Note: the PDK is modified. The flow below ran on IHP SG13G2 with a modified .lib file, in which the cells' delays, pin capacitances and power were randomly rescaled. The results are therefore not those of the original IHP SG13G2. The other PDK files (.lef, .gds, wire RC) are unchanged.

### config.mk
export PLATFORM = ihp-sg13g2
export DESIGN_NAME = piso_ser
export DESIGN_NICKNAME = d
export VERILOG_FILES = /design/src/rtl/piso_ser.sv
export SDC_FILE = /design/constraint.sdc
export NUM_CORES = 1
export LEC_CHECK = 0
export ABC_AREA = 1
export BUFFER_PORTS_ARGS = -buffer_cell sg13g2_buf_4
export CORE_MARGIN = 35
export CORE_UTILIZATION = 59
export CTS_CLUSTER_SIZE = 4
export DETAILED_ROUTE_END_ITERATION = 10
export LIB_FILES = /design/modified/sg13g2_stdcell_typ_1p20V_25C.lib
export PLACE_DENSITY_LB_ADDON = 0.25
export SKIP_CTS_REPAIR_TIMING = 1
export SLEW_MARGIN = 20
export SYNTH_ARGS = -nofsm -noshare
export SYNTH_HDL_FRONTEND = slang
export SYNTH_SLANG_ARGS = --single-unit
### constraint.sdc
create_clock -name clk -period 1.7 [get_ports clk]
set_clock_uncertainty 0.2 [all_clocks]
set_input_delay 0.17 -clock clk [delete_from_list [all_inputs] [get_ports clk]]
set_output_delay 0.17 -clock clk [all_outputs]
set_load 0.005 [all_outputs]
### src/rtl/piso_ser.sv
// piso_ser: parallel-in / serial-out frame serializer.
//
// A parallel word of N bits is captured on a load handshake and then emitted
// one bit per cycle on ser_out, qualified by ser_en, in the bit order chosen
// by dir at load time (0 = MSB first, 1 = LSB first). ser_dir carries the
// latched order so a downstream shift register can follow it. ser_last marks
// the final cycle of a frame. A new word may be accepted on that final cycle,
// which gives gap-free back-to-back frames.
//
// Optional feature: define PISO_SER_PARITY_EN to append one even-parity cycle
// (XOR of the captured word) after the data bits. The frame is then N+1
// cycles long and ser_last marks the parity cycle.
//
// Handshake: a word is transferred on every rising clk edge where
// load_valid && load_ready are both 1. load_ready depends only on registered
// state, so it never combinationally reflects load_valid. While load_ready is
// 0, load_valid, load_data and dir are ignored.
//
// ser_out, ser_en, ser_last and ser_dir all come straight from flops. rst_n is
// synchronous and active-low, and it wins over a load offered on the same edge.
//
// dbg_state exposes the FSM state encoding for monitors and checkers.

module piso_ser #(
    parameter int N = 16
) (
    input  logic         clk,
    input  logic         rst_n,
    input  logic         load_valid,
    output logic         load_ready,
    input  logic [N-1:0] load_data,
    input  logic         dir,
    output logic         ser_out,
    output logic         ser_en,
    output logic         ser_dir,
    output logic         ser_last,
    output logic [1:0]   dbg_state
);

    localparam int CW = $clog2(N + 1);

    typedef enum logic [1:0] {
        IDLE   = 2'd0,
        SHIFT  = 2'd1
`ifdef PISO_SER_PARITY_EN
        ,
        PARITY = 2'd2
`endif
    } state_t;

    state_t         state_q, state_d;
    logic [N-1:0]   sreg_q, sreg_d;    // bits still to be emitted, next bit at the active end
    logic [CW-1:0]  cnt_q, cnt_d;      // data bits remaining after the one on ser_out
    logic           out_q, out_d;
    logic           en_q, en_d;
    logic           last_q, last_d;
    logic           dir_q, dir_d;
    logic           load_accept;
`ifdef PISO_SER_PARITY_EN
    logic           par_q, par_d;      // even parity of the captured word
`endif

    // A word is taken only when idle or on the last cycle of the current frame.
    assign load_ready  = (state_q == IDLE) || last_q;
    assign load_accept = load_valid && load_ready;

    assign ser_out   = out_q;
    assign ser_en    = en_q;
    assign ser_last  = last_q;
    assign ser_dir   = dir_q;
    assign dbg_state = state_q;

    // State and output registers, synchronous active-low reset.
    always_ff @(posedge clk) begin
        if (!rst_n) begin
            state_q <= IDLE;
            sreg_q  <= '0;
            cnt_q   <= '0;
            out_q   <= 1'b0;
            en_q    <= 1'b0;
            last_q  <= 1'b0;
            dir_q   <= 1'b0;
`ifdef PISO_SER_PARITY_EN
            par_q   <= 1'b0;
`endif
        end else begin
            state_q <= state_d;
            sreg_q  <= sreg_d;
            cnt_q   <= cnt_d;
            out_q   <= out_d;
            en_q    <= en_d;
            last_q  <= last_d;
            dir_q   <= dir_d;
`ifdef PISO_SER_PARITY_EN
            par_q   <= par_d;
`endif
        end
    end

    // Next-state and next-output logic; the serial outputs for the coming cycle
    // are computed here and registered above.
    always_comb begin
        state_d = state_q;
        sreg_d  = sreg_q;
        cnt_d   = cnt_q;
        out_d   = 1'b0;
        en_d    = 1'b0;
        last_d  = 1'b0;
        dir_d   = dir_q;
`ifdef PISO_SER_PARITY_EN
        par_d   = par_q;
`endif

        if (load_accept) begin
            // First bit goes out on the cycle after the load edge; the rest
            // of the word is kept pre-shifted so the next bit sits at the end.
            state_d = SHIFT;
            dir_d   = dir;
            en_d    = 1'b1;
            cnt_d   = CW'(N - 1);
            if (dir) begin
                out_d  = load_data[0];
                sreg_d = load_data >> 1;
            end else begin
                out_d  = load_data[N-1];
                sreg_d = load_data << 1;
            end
`ifdef PISO_SER_PARITY_EN
            par_d   = ^load_data;
`endif
        end else begin
            case (state_q)
                SHIFT: begin
                    if (cnt_q != '0) begin
                        en_d  = 1'b1;
                        cnt_d = cnt_q - CW'(1);
                        if (dir_q) begin
                            out_d  = sreg_q[0];
                            sreg_d = sreg_q >> 1;
                        end else begin
                            out_d  = sreg_q[N-1];
                            sreg_d = sreg_q << 1;
                        end
`ifdef PISO_SER_PARITY_EN
                        last_d = 1'b0;
`else
                        last_d = (cnt_q == CW'(1));
`endif
                    end else begin
`ifdef PISO_SER_PARITY_EN
                        // Data bits done: emit the parity bit as the frame's last cycle.
                        state_d = PARITY;
                        en_d    = 1'b1;
                        out_d   = par_q;
                        last_d  = 1'b1;
`else
                        state_d = IDLE;
`endif
                    end
                end
`ifdef PISO_SER_PARITY_EN
                PARITY: begin
                    state_d = IDLE;
                end
`endif
                default: begin
                    state_d = IDLE;
                end
            endcase
        end
    end

endmodule

### ihp-sg13g2_excerpts/config.mk
# Some lines of ihp-sg13g2/config.mk
# A value set with ?= is a default, which the design's own settings replace.
export DONT_USE_CELLS += \
sg13g2_lgcp_1 \
sg13g2_sighold \
sg13g2_slgcp_1 \
sg13g2_dfrbp_2
export MIN_ROUTING_LAYER    ?= Metal2
export MAX_ROUTING_LAYER    ?= Metal5
### ihp-sg13g2_excerpts/tech.lef
# Some lines of ihp-sg13g2/lef/sg13g2_tech.lef
LAYER Metal1
  TYPE ROUTING ;
  DIRECTION HORIZONTAL ;
  PITCH 0.42 ;
  WIDTH 0.16 ;
END Metal1
LAYER Metal2
  TYPE ROUTING ;
  DIRECTION VERTICAL ;
  PITCH 0.48 ;
  WIDTH 0.20 ;
END Metal2
LAYER Metal3
  TYPE ROUTING ;
  DIRECTION HORIZONTAL ;
  PITCH 0.42 ;
  WIDTH 0.20 ;
END Metal3
LAYER Metal4
  TYPE ROUTING ;
  DIRECTION VERTICAL ;
  PITCH 0.48 ;
  WIDTH 0.20 ;
END Metal4
LAYER Metal5
  TYPE ROUTING ;
  DIRECTION HORIZONTAL ;
  PITCH 0.42 ;
  WIDTH 0.20 ;
END Metal5
# Some lines of ihp-sg13g2/lef/sg13g2_stdcell.lef
SITE CoreSite
  CLASS CORE ;
  SIZE 0.48 BY 3.78 ;
END CoreSite
### ihp-sg13g2_excerpts/setRC.tcl
# Some lines of ihp-sg13g2/setRC.tcl
# kohm/um and pF/um, for estimates until the routed wires are extracted.
set_layer_rc -layer Metal2 -resistance 2.53519E-03 -capacitance 1.69121E-04
set_layer_rc -layer Metal3 -resistance 1.54329E-03 -capacitance 1.82832E-04
set_layer_rc -layer Metal4 -resistance 6.31424E-04 -capacitance 1.66454E-04
set_layer_rc -layer Metal5 -resistance 6.84051E-04 -capacitance 8.57431E-05
set_wire_rc -signal -resistance 2.07259E-03 -capacitance 1.73072E-04
set_wire_rc -clock -resistance 2.48603E-03 -capacitance 1.44812E-04
### ihp-sg13g2_excerpts/modified/cells.lib
/* Modified .lib (not the original IHP SG13G2 values) */
/* Excerpt of the modified library that the flow read. It holds, for a selection of cell families,
   the type with the most total area after synthesis of the first run. Some cells of the worst setup
   path after synthesis of the first run are included. Some of that path's arcs have their delay
   table, with only the index points near the path's slews and loads. Of an arc's conditions, only
   those that set its delay on the path are kept. The other tables are samples, cut to their first
   index points. Other cells, attributes and tables are omitted. */
/* /design/modified/sg13g2_stdcell_typ_1p20V_25C.lib (modified) */
library (sg13g2_stdcell_typ_1p20V_25C) {
  delay_model : table_lookup;
  capacitive_load_unit (1,pf);
  leakage_power_unit : "1pW";
  time_unit : "1ns";
  voltage_unit : "1V";
  input_threshold_pct_fall : 50;
  input_threshold_pct_rise : 50;
  nom_voltage : 1.2;
  output_threshold_pct_fall : 50;
  output_threshold_pct_rise : 50;
  slew_lower_threshold_pct_fall : 20;
  slew_lower_threshold_pct_rise : 20;
  slew_upper_threshold_pct_fall : 80;
  slew_upper_threshold_pct_rise : 80;
  power_lut_template (POWER_7x7ds1) {
    variable_1 : input_transition_time;
    variable_2 : total_output_net_capacitance;
  }
  lu_table_template (TIMING_DELAY_7x7ds1) {
    variable_1 : input_net_transition;
    variable_2 : total_output_net_capacitance;
  }
  power_lut_template (passive_POWER_7x1ds1) {
    variable_1 : input_transition_time;
  }
  cell (sg13g2_a21oi_2) {
    area : 14.5152;
    cell_leakage_power : 173.999;
    pin (Y) {
      direction : "output";
      function : "!((A1*A2)+B1)";
      max_capacitance : 0.6;
      timing () {
        related_pin : "B1";
        timing_sense : negative_unate;
        timing_type : combinational;
        when : "(A1 * !A2)";
        cell_rise (TIMING_DELAY_7x7ds1) {
          index_1 ("0.0186, 0.0966");
          index_2 ("0.001, 0.0468");
          values ( \
            "0.0607008, 0.267569", \
            "0.099742, 0.320775" \
          );
        }
      }
    }
    pin (A1) {
      direction : "input";
      capacitance : 0.00465043;
    }
    pin (A2) {
      direction : "input";
      capacitance : 0.00486422;
    }
    pin (B1) {
      direction : "input";
      capacitance : 0.00451209;
    }
  }
  cell (sg13g2_buf_2) {
    area : 9.072;
    pin (X) {
      direction : "output";
      function : "A";
      max_capacitance : 0.6;
      timing () {
        related_pin : "A";
        timing_sense : positive_unate;
        timing_type : combinational;
        cell_fall (TIMING_DELAY_7x7ds1) {
          index_1 ("0.0186, 0.0966");
          index_2 ("0.001, 0.0468, 0.078");
          values ( \
            "0.0818039, 0.164241, 0.211326", \
            "0.13042, 0.2146, 0.261798" \
          );
        }
      }
    }
    pin (A) {
      direction : "input";
      capacitance : 0.00293357;
    }
  }
  cell (sg13g2_buf_8) {
    area : 23.5872;
    cell_leakage_power : 318.637;
    pin (X) {
      direction : "output";
      function : "A";
      max_capacitance : 2.4;
    }
    pin (A) {
      direction : "input";
      capacitance : 0.00959367;
    }
  }
  cell (sg13g2_dfrbpq_1) {
    area : 48.9888;
    cell_leakage_power : 280.784;
    pin (Q) {
      direction : "output";
      function : "IQ";
      max_capacitance : 0.3;
      timing () {
        related_pin : "CLK";
        timing_sense : non_unate;
        timing_type : rising_edge;
        cell_rise (TIMING_DELAY_7x7ds1) {
          index_1 ("0.0186, 0.0966");
          index_2 ("0.0234, 0.039");
          values ( \
            "0.208263, 0.24898", \
            "0.24412, 0.284946" \
          );
        }
      }
    }
    pin (CLK) {
      direction : "input";
      capacitance : 0.00216035;
      internal_power () {
        rise_power (passive_POWER_7x1ds1) {
          index_1 ("0.0186, 0.0966");
          values ( \
            "0.0107154, 0.0103407" \
          );
        }
      }
    }
    pin (D) {
      direction : "input";
      capacitance : 0.0011073;
    }
    pin (RESET_B) {
      direction : "input";
      capacitance : 0.00396759;
    }
    ff (IQ,IQN) {
      clear : "RESET_B'";
      clocked_on : "CLK";
      next_state : "D";
    }
  }
  cell (sg13g2_inv_1) {
    area : 5.4432;
    cell_leakage_power : 31.5016;
    pin (Y) {
      direction : "output";
      function : "!(A)";
      max_capacitance : 0.3;
      internal_power () {
        related_pin : "A";
        rise_power (POWER_7x7ds1) {
          index_1 ("0.0186, 0.0966");
          index_2 ("0.001, 0.0234, 0.039");
          values ( \
            "0.00145764, 0.00187443, 0.0018687", \
            "0.0014572, 0.00164242, 0.00171601" \
          );
        }
      }
    }
    pin (A) {
      direction : "input";
      capacitance : 0.00212191;
    }
  }
  cell (sg13g2_inv_4) {
    area : 10.8864;
    pin (Y) {
      direction : "output";
      function : "!(A)";
      max_capacitance : 1.2;
      timing () {
        related_pin : "A";
        timing_sense : negative_unate;
        timing_type : combinational;
        cell_fall (TIMING_DELAY_7x7ds1) {
          index_1 ("0.0186, 0.0966");
          index_2 ("0.001, 0.0936, 0.156");
          values ( \
            "0.0180537, 0.0800469, 0.118707", \
            "0.0354981, 0.130621, 0.172678" \
          );
        }
      }
    }
    pin (A) {
      direction : "input";
      capacitance : 0.00830361;
    }
  }
  cell (sg13g2_mux2_1) {
    area : 18.144;
    cell_leakage_power : 238.949;
    pin (X) {
      direction : "output";
      function : "(!S*A0)+(S*A1)";
      max_capacitance : 0.3;
      timing () {
        related_pin : "A0";
        timing_sense : positive_unate;
        timing_type : combinational;
        cell_rise (TIMING_DELAY_7x7ds1) {
          index_1 ("0.0186, 0.0966");
          index_2 ("0.001, 0.0234");
          values ( \
            "0.093315, 0.176728", \
            "0.135262, 0.219067" \
          );
        }
      }
    }
    pin (A0) {
      direction : "input";
      capacitance : 0.00297519;
    }
    pin (A1) {
      direction : "input";
      capacitance : 0.00308653;
    }
    pin (S) {
      direction : "input";
      capacitance : 0.00540383;
    }
  }
  cell (sg13g2_nand2_1) {
    area : 7.2576;
    cell_leakage_power : 47.9349;
    pin (Y) {
      direction : "output";
      function : "!(A*B)";
      max_capacitance : 0.3;
      internal_power () {
        related_pin : "B";
        rise_power (POWER_7x7ds1) {
          index_1 ("0.0186, 0.0966, 0.174");
          index_2 ("0.001, 0.0234, 0.039");
          values ( \
            "0.00120843, 0.00129983, 0.00128454", \
            "0.00111393, 0.0012155, 0.00121872", \
            "0.001186, 0.0011773, 0.00120029" \
          );
        }
      }
    }
    pin (A) {
      direction : "input";
      capacitance : 0.0031168;
    }
    pin (B) {
      direction : "input";
      capacitance : 0.00321637;
    }
  }
  cell (sg13g2_nand2_2) {
    area : 10.8864;
    pin (Y) {
      direction : "output";
      function : "!(A*B)";
      max_capacitance : 0.6;
      timing () {
        related_pin : "A";
        timing_sense : negative_unate;
        timing_type : combinational;
        cell_rise (TIMING_DELAY_7x7ds1) {
          index_1 ("0.0186, 0.0966, 0.174");
          index_2 ("0.001, 0.0468");
          values ( \
            "0.0261693, 0.110967", \
            "0.049884, 0.165571", \
            "0.0613425, 0.208593" \
          );
        }
      }
    }
    pin (A) {
      direction : "input";
      capacitance : 0.00603895;
    }
    pin (B) {
      direction : "input";
      capacitance : 0.00617018;
    }
  }
  cell (sg13g2_nor2_1) {
    area : 7.2576;
    cell_leakage_power : 50.5833;
    pin (Y) {
      direction : "output";
      function : "!(A+B)";
      max_capacitance : 0.3;
    }
    pin (A) {
      direction : "input";
      capacitance : 0.00297987;
    }
    pin (B) {
      direction : "input";
      capacitance : 0.00286068;
    }
  }
  cell (sg13g2_nor2_2) {
    area : 10.8864;
    pin (Y) {
      direction : "output";
      function : "!(A+B)";
      max_capacitance : 0.3;
      timing () {
        related_pin : "A";
        timing_sense : negative_unate;
        timing_type : combinational;
        cell_fall (TIMING_DELAY_7x7ds1) {
          index_1 ("0.0186, 0.0966");
          index_2 ("0.001, 0.0234, 0.039");
          values ( \
            "0.0347579, 0.0747008, 0.100534", \
            "0.0718682, 0.13519, 0.167124" \
          );
        }
      }
    }
    pin (A) {
      direction : "input";
      capacitance : 0.00568725;
    }
    pin (B) {
      direction : "input";
      capacitance : 0.00549223;
    }
  }
  cell (sg13g2_o21ai_1) {
    area : 9.072;
    cell_leakage_power : 120.308;
    pin (Y) {
      direction : "output";
      function : "!((A1+A2)*B1)";
      max_capacitance : 0.3;
      timing () {
        related_pin : "A1";
        timing_sense : negative_unate;
        timing_type : combinational;
        cell_rise (TIMING_DELAY_7x7ds1) {
          index_1 ("0.0186, 0.0966");
          index_2 ("0.001, 0.0234");
          values ( \
            "0.104273, 0.348858", \
            "0.148743, 0.39941" \
          );
        }
      }
    }
    pin (A1) {
      direction : "input";
      capacitance : 0.0032704;
    }
    pin (A2) {
      direction : "input";
      capacitance : 0.00324038;
    }
    pin (B1) {
      direction : "input";
      capacitance : 0.00311334;
    }
  }
  cell (sg13g2_tiehi) {
    area : 7.2576;
    cell_leakage_power : 48.7755;
    pin (L_HI) {
      direction : "output";
      function : "1";
    }
  }
  cell (sg13g2_xnor2_1) {
    area : 14.5152;
    cell_leakage_power : 132.442;
    pin (Y) {
      direction : "output";
      function : "!(A^B)";
      max_capacitance : 0.3;
      timing () {
        related_pin : "A";
        timing_sense : non_unate;
        timing_type : combinational;
        cell_rise (TIMING_DELAY_7x7ds1) {
          index_1 ("0.0186, 0.0966, 0.174");
          index_2 ("0.001, 0.0234");
          values ( \
            "0.0756106, 0.259117", \
            "0.113894, 0.30383", \
            "0.137676, 0.34245" \
          );
        }
      }
    }
    pin (A) {
      direction : "input";
      capacitance : 0.00612775;
    }
    pin (B) {
      direction : "input";
      capacitance : 0.00554626;
    }
  }
}
(results with the modified .lib)
## Cells and area after synthesis of the first run, for the excerpt's cell types

Cells by type:

| cell type | number | total area (µm²) |
|---|---|---|
| dfrbpq_1 | 26 | 1,273.7 |
| nand2_1 | 161 | 1,168.5 |
| inv_1 | 23 | 125.2 |
| a21oi_2 | 8 | 116.1 |
| nor2_1 | 15 | 108.9 |
| nor2_2 | 10 | 108.9 |
| buf_8 | 4 | 94.3 |
| buf_2 | 10 | 90.7 |
| nand2_2 | 3 | 32.7 |
| mux2_1 | 1 | 18.1 |
| xnor2_1 | 1 | 14.5 |
| inv_4 | 1 | 10.9 |
| o21ai_1 | 1 | 9.1 |
| tiehi | 1 | 7.3 |
| types not in the excerpt (10) | 55 | 508.0 |
| total | 320 | 3,686.9 |

## Worst setup path after synthesis of the first run, arc by arc

No wires, ideal clock.

- Kind: flip-flop to flip-flop
- Launch clock arrival: 0.0000 ns

Arc by arc:

| cell type | timing arc | edges | slew at the input (ns) | load (pF) | cell delay (ns) | output arrival (ns) |
|---|---|---|---|---|---|---|
| dfrbpq_1 | CLK->Q | rise->rise | 0.0000 | 0.0279 | 0.2116 | 0.2116 |
| nand2_2 | B->Y | rise->fall | 0.1140 | 0.0140 | 0.1198 | 0.3313 |
| nand2_2 | A->Y | fall->rise | 0.0798 | 0.0098 | 0.0656 | 0.3969 |
| buf_8 | A->X | rise->rise | 0.0530 | 0.0340 | 0.1147 | 0.5116 |
| inv_4 | A->Y | rise->fall | 0.0426 | 0.0243 | 0.0416 | 0.5532 |
| buf_2 | A->X | fall->fall | 0.0317 | 0.0307 | 0.1436 | 0.6968 |
| nand2_1 | A->Y | fall->rise | 0.0790 | 0.0032 | 0.0599 | 0.7567 |
| nand2_1 | A->Y | rise->fall | 0.0458 | 0.0044 | 0.0683 | 0.8250 |
| a21oi_2 | B1->Y | fall->rise | 0.0540 | 0.0056 | 0.1001 | 0.9250 |
| nor2_2 | A->Y | rise->fall | 0.0897 | 0.0011 | 0.0689 | 0.9939 |

- Data arrival time: 0.9939 ns
- Data required time: 1.3828 ns
- Path slack: 0.3888 ns

(results with the modified .lib)
==> impl_metrics.env, run 1 <==
export IMPL_placed_area_um2=4208
export IMPL_die_y_um=149.1
export IMPL_start_util=0.6195
export IMPL_power_frac_comb=0.220
export IMPL_port_buffers=25
export IMPL_dp_cells=380
export IMPL_ir_drop_uv=3068
export IMPL_seq_area_um2=1274
export IMPL_synth_commonest_cells="nand2_1, dfrbpq_1, nand3_1, inv_1, nor2_1"
export IMPL_drive_gt1_frac=0.1598
export IMPL_whs_path_depth=5
export IMPL_internal_power_mw=1.057
export IMPL_switching_share=0.2621
export IMPL_rsz0062_at_grt="true"
export IMPL_fin_crit_ns=1.594
export IMPL_routed_wl_um=7234
export IMPL_synth_top_area_frac=0.3455
export IMPL_cts_htree_levels=2
export IMPL_worst_slack_ns=0.1057
export IMPL_p_per_area_nw_per_um2=332.2
export IMPL_hold_violations=0
export IMPL_power_total_mw=1.433
export IMPL_stdcell_count=388
export IMPL_regToRegEndpoint="sreg_q[15]"
export IMPL_core_um2=5951
export IMPL_wl_per_cell_um=18.64
export IMPL_overflow=0
export IMPL_p_sw_mw=0.3756
export IMPL_ys_seq_elements=26
export IMPL_grt_pass1_wl_um=11700
export IMPL_ant_nets=0
export IMPL_clk_pin_slew_ns=0.07
export IMPL_arrival_ns=1.55
export IMPL_die_x_um=149.1
export IMPL_maxSlewViolCount=0
export IMPL_tightest_slew_ns=0.3630
export IMPL_globalplace_congestion=0.4910
export IMPL_floorplan_die_area_um2=22220
export IMPL_drtIter0Drc=148
export IMPL_synth_largest_area_cell="dfrbpq_1"
export IMPL_n_tap_cell=0
export IMPL_avgSynthCellArea_um2=11.52
export IMPL_final_area_um2=4313
export IMPL_clkPwrFrac=0.141
export IMPL_num_rows=20
export IMPL_synth_most_common_cell="nand2_1"
export IMPL_io_pins=27
export IMPL_cts_buffers=5
export IMPL_grt_max_degree=9
export IMPL_synth_area_um2=3687
export IMPL_busiest_layer="Metal2"
export IMPL_ff2ff_path_depth=6
export IMPL_ys_seq_area_frac=0.3455
export IMPL_cts_tree="built"
export IMPL_post_place_ws_ns=0.1142
export IMPL_multi_input_area_um2=1990
export IMPL_nFillCells=317
export IMPL_tns_ns=0
export IMPL_drv_fanout=0
export IMPL_clk_latency_ns=0.28
export IMPL_synth_cell_type_count=24
export IMPL_reg2reg_setup_slack_ns=0.11
export IMPL_outcome="finished, final reports clean"
export IMPL_finalSetupViolCount=0
export IMPL_firstDrtPassIters=4
export IMPL_min_from="load_data[1]"
export IMPL_worstHoldEndpoint="sreg_q[0]"
export IMPL_required_ns=1.65
export IMPL_yosys_top_cells_area="dfrbpq_1, nand2_1, nand3_1"
export IMPL_antenna_found_initial=0
export IMPL_crit_path_end_kind="register"
export IMPL_root_buffer="buf_4"
export IMPL_layout_nets=408
export IMPL_start_kind="register"
export IMPL_drc_errors=0
export IMPL_maxCapViolations=0
export IMPL_r2r_start="cnt_q[0]"
export IMPL_area_delta_synth_final_pct=16.98
export IMPL_crit_path_max_fanout=7
export IMPL_metal4_usage=0
export IMPL_grt_pass1_vias=1944
export IMPL_place_hpwl_um=5846
export IMPL_use_metal2=0.1183
export IMPL_p_leak_nw=86.71
export IMPL_pwr_share_seq=0.638
export IMPL_hp_class="in -> reg"
export IMPL_yosysWarningCount=1
export IMPL_utilization=0.7247
export IMPL_clock_sinks=26
export IMPL_avgViaCountPerCell=5.082
export IMPL_grtUsagemetal3=0.06737
export IMPL_cts_buffer_depth=2
export IMPL_fin_hold_ws_ns=0.08456
export IMPL_fmax_ghz=0.6272
export IMPL_ys_flop_type="dfrbpq_1"
export IMPL_critical_path_class="reg -> reg"
export IMPL_vias=1972
export IMPL_antennaDiodeCount=0
export IMPL_fin_crit_sh=0.9378
export IMPL_grt_usage=0.04505
export IMPL_syn_inst=320
export IMPL_slew_headroom=0.8552
## worst max-delay path by stage
stage	endpoint	depth (start not counted)	start
after floorplan	sreg_q[8]	9	dbg_state[0]
after global placement	sreg_q[12]	7	cnt_q[0]
after detailed placement	sreg_q[1]	8	dbg_state[0]
after CTS	sreg_q[1]	8	dbg_state[0]
after global routing	sreg_q[15]	6	cnt_q[3]
final	sreg_q[15]	6	cnt_q[0]
## registers in the layout (all words and copies together), names as in the netlist
register   flops
ser_last       1
sreg_q        16
ser_en         1
ser_dir        1
cnt_q          5
ser_out        1
dbg_state      1
## layout make-up
class                           count  area share
Tie cell                           27     0.04544
Clock inverter                      2    0.002524
Inverter                           26     0.03492
Sequential cell                    26      0.2953
Clock buffer                        5     0.01683
Multi-Input combinational cell    245      0.4615
Timing Repair Buffer               57      0.1435
## metal layers
layer | vias up | part of all wire | wire, um
Metal2 | 833 | 0.57 | 4099
Metal1 | 1104 | - | -
Metal3 | 35 | 0.42 | 3009
Metal5 | - | 0 | 0
Metal4 | 0 | 0.017 | 124
## cells in the final DEF, fill, tap and decap left out, types with 2 or more instances in the layout
cell and instances:
tiehi 26, dfrbpq_1 26, a21oi_2 8, buf_4 30
nor2_1 15, inv_2 2, buf_1 23, nand2_1 161
inv_1 25, nand4_1 3, nand2_2 3, a21oi_1 12
nor2_2 10, nand3_1 24, nor3_1 3, nor2b_1 2
buf_2 8
## power groups by stage
stage | clock network, mW | registers [mW] | logic (mW)
final | 0.202 | 0.915 | 0.316
after CTS | 0.203 | 0.914 | 0.313
after global placement | 0 | 0.927 | 0.301
after floorplan | 0 | 0.918 | 0.236
after detailed placement | 0 | 0.929 | 0.309
after global routing | 0.220 | 0.918 | 0.363
## worst max-delay path, cell delays in order (launching register included)
cell      delay [ns]
dfrbpq_1        0.20
nor2_2          0.11
nand3_1         0.22
nand2_2         0.18
buf_1           0.26
a21oi_1         0.17
nor2_1          0.14
## logic make-up (layout without fill, tap and decap cells)
| kind of cell | count (synthesis) | count (layout) | share of synthesized area |
|---|---|---|---|
| AO/OA/AOI/OAI | 21 | 21 | 0.06348 |
| XOR/XNOR | 1 | 1 | 0.003937 |
| buffers and inverters | 47 | 90 | 0.1107 |
| flip-flops | 26 | 26 | 0.3455 |
| multiplexers | 1 | 1 | 0.004921 |
| other | 2 | 27 | 0.003937 |
| AND/OR/NAND/NOR | 222 | 222 | 0.4675 |
Power figures use the tool's default switching activity.
==> run 2, diff against run 1 <==
Settings changed: CORE_UTILIZATION 59 to 55.
(results with the modified .lib)
==> run 2 against run 1 <==
  * Die area grew 3.8%
  * Sequential power is essentially flat
  * Power shrank 0.74%
  * Via count down 0.86%
  * Critical path depth increased by 2
  * Critical endpoint is now cnt_q[2]
  * Largest power group unchanged
==> impl_metrics.env, run 2 (synthesis gave the netlist of run 1 again) <==
export IMPL_globalplace_congestion=0.4916
export IMPL_required_ns=1.65
export IMPL_cts_htree_levels=2
export IMPL_fin_crit_ns=1.575
export IMPL_crit_path_end_kind="register"
export IMPL_num_rows=20
export IMPL_start_util=0.5976
export IMPL_tns_ns=0
export IMPL_cts_buffer_depth=2
export IMPL_tightest_slew_ns=0.3760
export IMPL_layout_common_cells="nand2_1, buf_4, dfrbpq_1, tiehi, inv_1"
export IMPL_floorplan_die_area_um2=23070
export IMPL_n_tap_cell=0
export IMPL_grt_max_degree=9
export IMPL_finalSetupViolCount=0
export IMPL_die_x_um=151.9
export IMPL_area_delta_synth_final_pct=18.11
export IMPL_fin_crit_sh=0.9268
export IMPL_crit_start="ser_last"
export IMPL_ir_drop_uv=3259
export IMPL_p_per_area_nw_per_um2=326.6
export IMPL_drtIter0Drc=131
export IMPL_wl_per_cell_um=17.61
export IMPL_crit_path_max_fanout=8
export IMPL_core_um2=6169
export IMPL_largest_reg_flops=16
export IMPL_ant_nets=0
export IMPL_clk_latency_ns=0.28
export IMPL_cts_tree="built"
export IMPL_critical_path_class="reg -> reg"
export IMPL_maxCapViolations=0
export IMPL_routed_wl_um=6815
export IMPL_rsz0062_at_grt="false"
export IMPL_fmax_ghz=0.6347
export IMPL_layout_nets=407
export IMPL_maxSlewViolCount=0
export IMPL_firstDrtPassIters=4
export IMPL_worstSetupEndpoint="cnt_q[2]"
export IMPL_regToRegEndpoint="cnt_q[2]"
export IMPL_die_y_um=151.9
export IMPL_grt_usage=0.04047
export IMPL_vias=1955
export IMPL_ff2ff_path_depth=8
export IMPL_slew_headroom=0.8500
export IMPL_hold_violations=0
export IMPL_io_pins=27
export IMPL_root_buffer="buf_4"
export IMPL_p_leak_nw=92.37
export IMPL_cts_buffers=5
export IMPL_grt_pass1_wl_um=11220
export IMPL_hp_class="in -> reg"
export IMPL_place_hpwl_um=5706
export IMPL_port_buffers=25
export IMPL_layout_commonest_cell="nand2_1"
export IMPL_r2r_start="ser_last"
export IMPL_min_from="load_data[1]"
export IMPL_reg2reg_setup_slack_ns=0.12
export IMPL_avgViaCountPerCell=5.052
export IMPL_drive_gt1_frac=0.1680
export IMPL_outcome="finished, final reports clean"
export IMPL_clk_pin_slew_ns=0.06
export IMPL_start_kind="register"
export IMPL_antenna_found_initial=0
export IMPL_top_register="sreg_q"
export IMPL_grt_pass1_vias=1879
export IMPL_drc_errors=0
export IMPL_clock_sinks=26
export IMPL_arrival_ns=1.53
export IMPL_overflow=0
export IMPL_drv_fanout=0
export IMPL_top_regs="sreg_q: 16 flops, cnt_q: 5 flops"
export IMPL_power_total_mw=1.422
export IMPL_antennaDiodeCount=0
## run 2: cell count changes in the layout (fill, tap and decap cells not counted), sizes merged
cell	previous run	this run
buf	61	60
## run 2: where the power goes
group / switching, mW / internal (mW)
Combinational: 0.212 / 0.111
Clock: 0.114 / 0.0725
Sequential: 0.0302 / 0.882
Total: 0.356 / 1.07
## run 2: worst min-delay path by stage
| stage | end | slack, ns | cells after the start |
|---|---|---|---|
| after floorplan | cnt_q[4] | 0.07 | 2 |
| after global placement | cnt_q[4] | 0.09 | 2 |
| after detailed placement | cnt_q[4] | 0.09 | 2 |
| after CTS | sreg_q[15] | -0.07 | 3 |
| after global routing | ser_out | 0.08 | 4 |
| final | sreg_q[0] | 0.09 | 5 |
## run 2: cell type report
class                   count  area (um2)
repair buffers             56       660.4
clock buffers               5       72.58
multi-input cells         245        1990
clock inverters             2       10.89
tie cells                  27       196.0
inverters                  26       150.6
fillers                   348        1814
flip-flops and latches     26        1274
## run 2: metrics by stage
stage | cell area (um2) | setup slack (ns) | instances | hold WS [ns] | utilization
after floorplan | 3868 | 0.3889 | 345 | 0.06867 | -
after global placement | 4255 | 0.1991 | 379 | 0.09284 | 0.6897
after detailed placement | 4255 | 0.1529 | 379 | 0.08774 | 0.6897
after CTS | 4338 | 0.1264 | 386 | -0.07048 | 0.7032
after global routing | 4355 | 0.01265 | 387 | 0.08352 | 0.7059
final | 4355 | 0.1245 | 387 | 0.08788 | 0.7059
## run 2: metal layers
| layer | part of all wire | vias up | GRT usage | wire [um] |
|---|---|---|---|---|
| Metal1 | - | 1104 | - | - |
| Metal4 | 0.037 | 0 | 0.0005603 | 251 |
| Metal2 | 0.53 | 810 | 0.1020 | 3644 |
| Metal3 | 0.43 | 41 | 0.06338 | 2920 |
| Metal5 | 0 | - | 0 | 0 |
## run 2: worst max-delay path, stage by stage, from the launching register on
cell      delay (ns)
dfrbpq_1        0.18
inv_1           0.05
nand2_2         0.10
nand2_2         0.15
buf_1           0.26
buf_1           0.23
nand2_1         0.11
nand2_1         0.05
nor2b_1         0.14
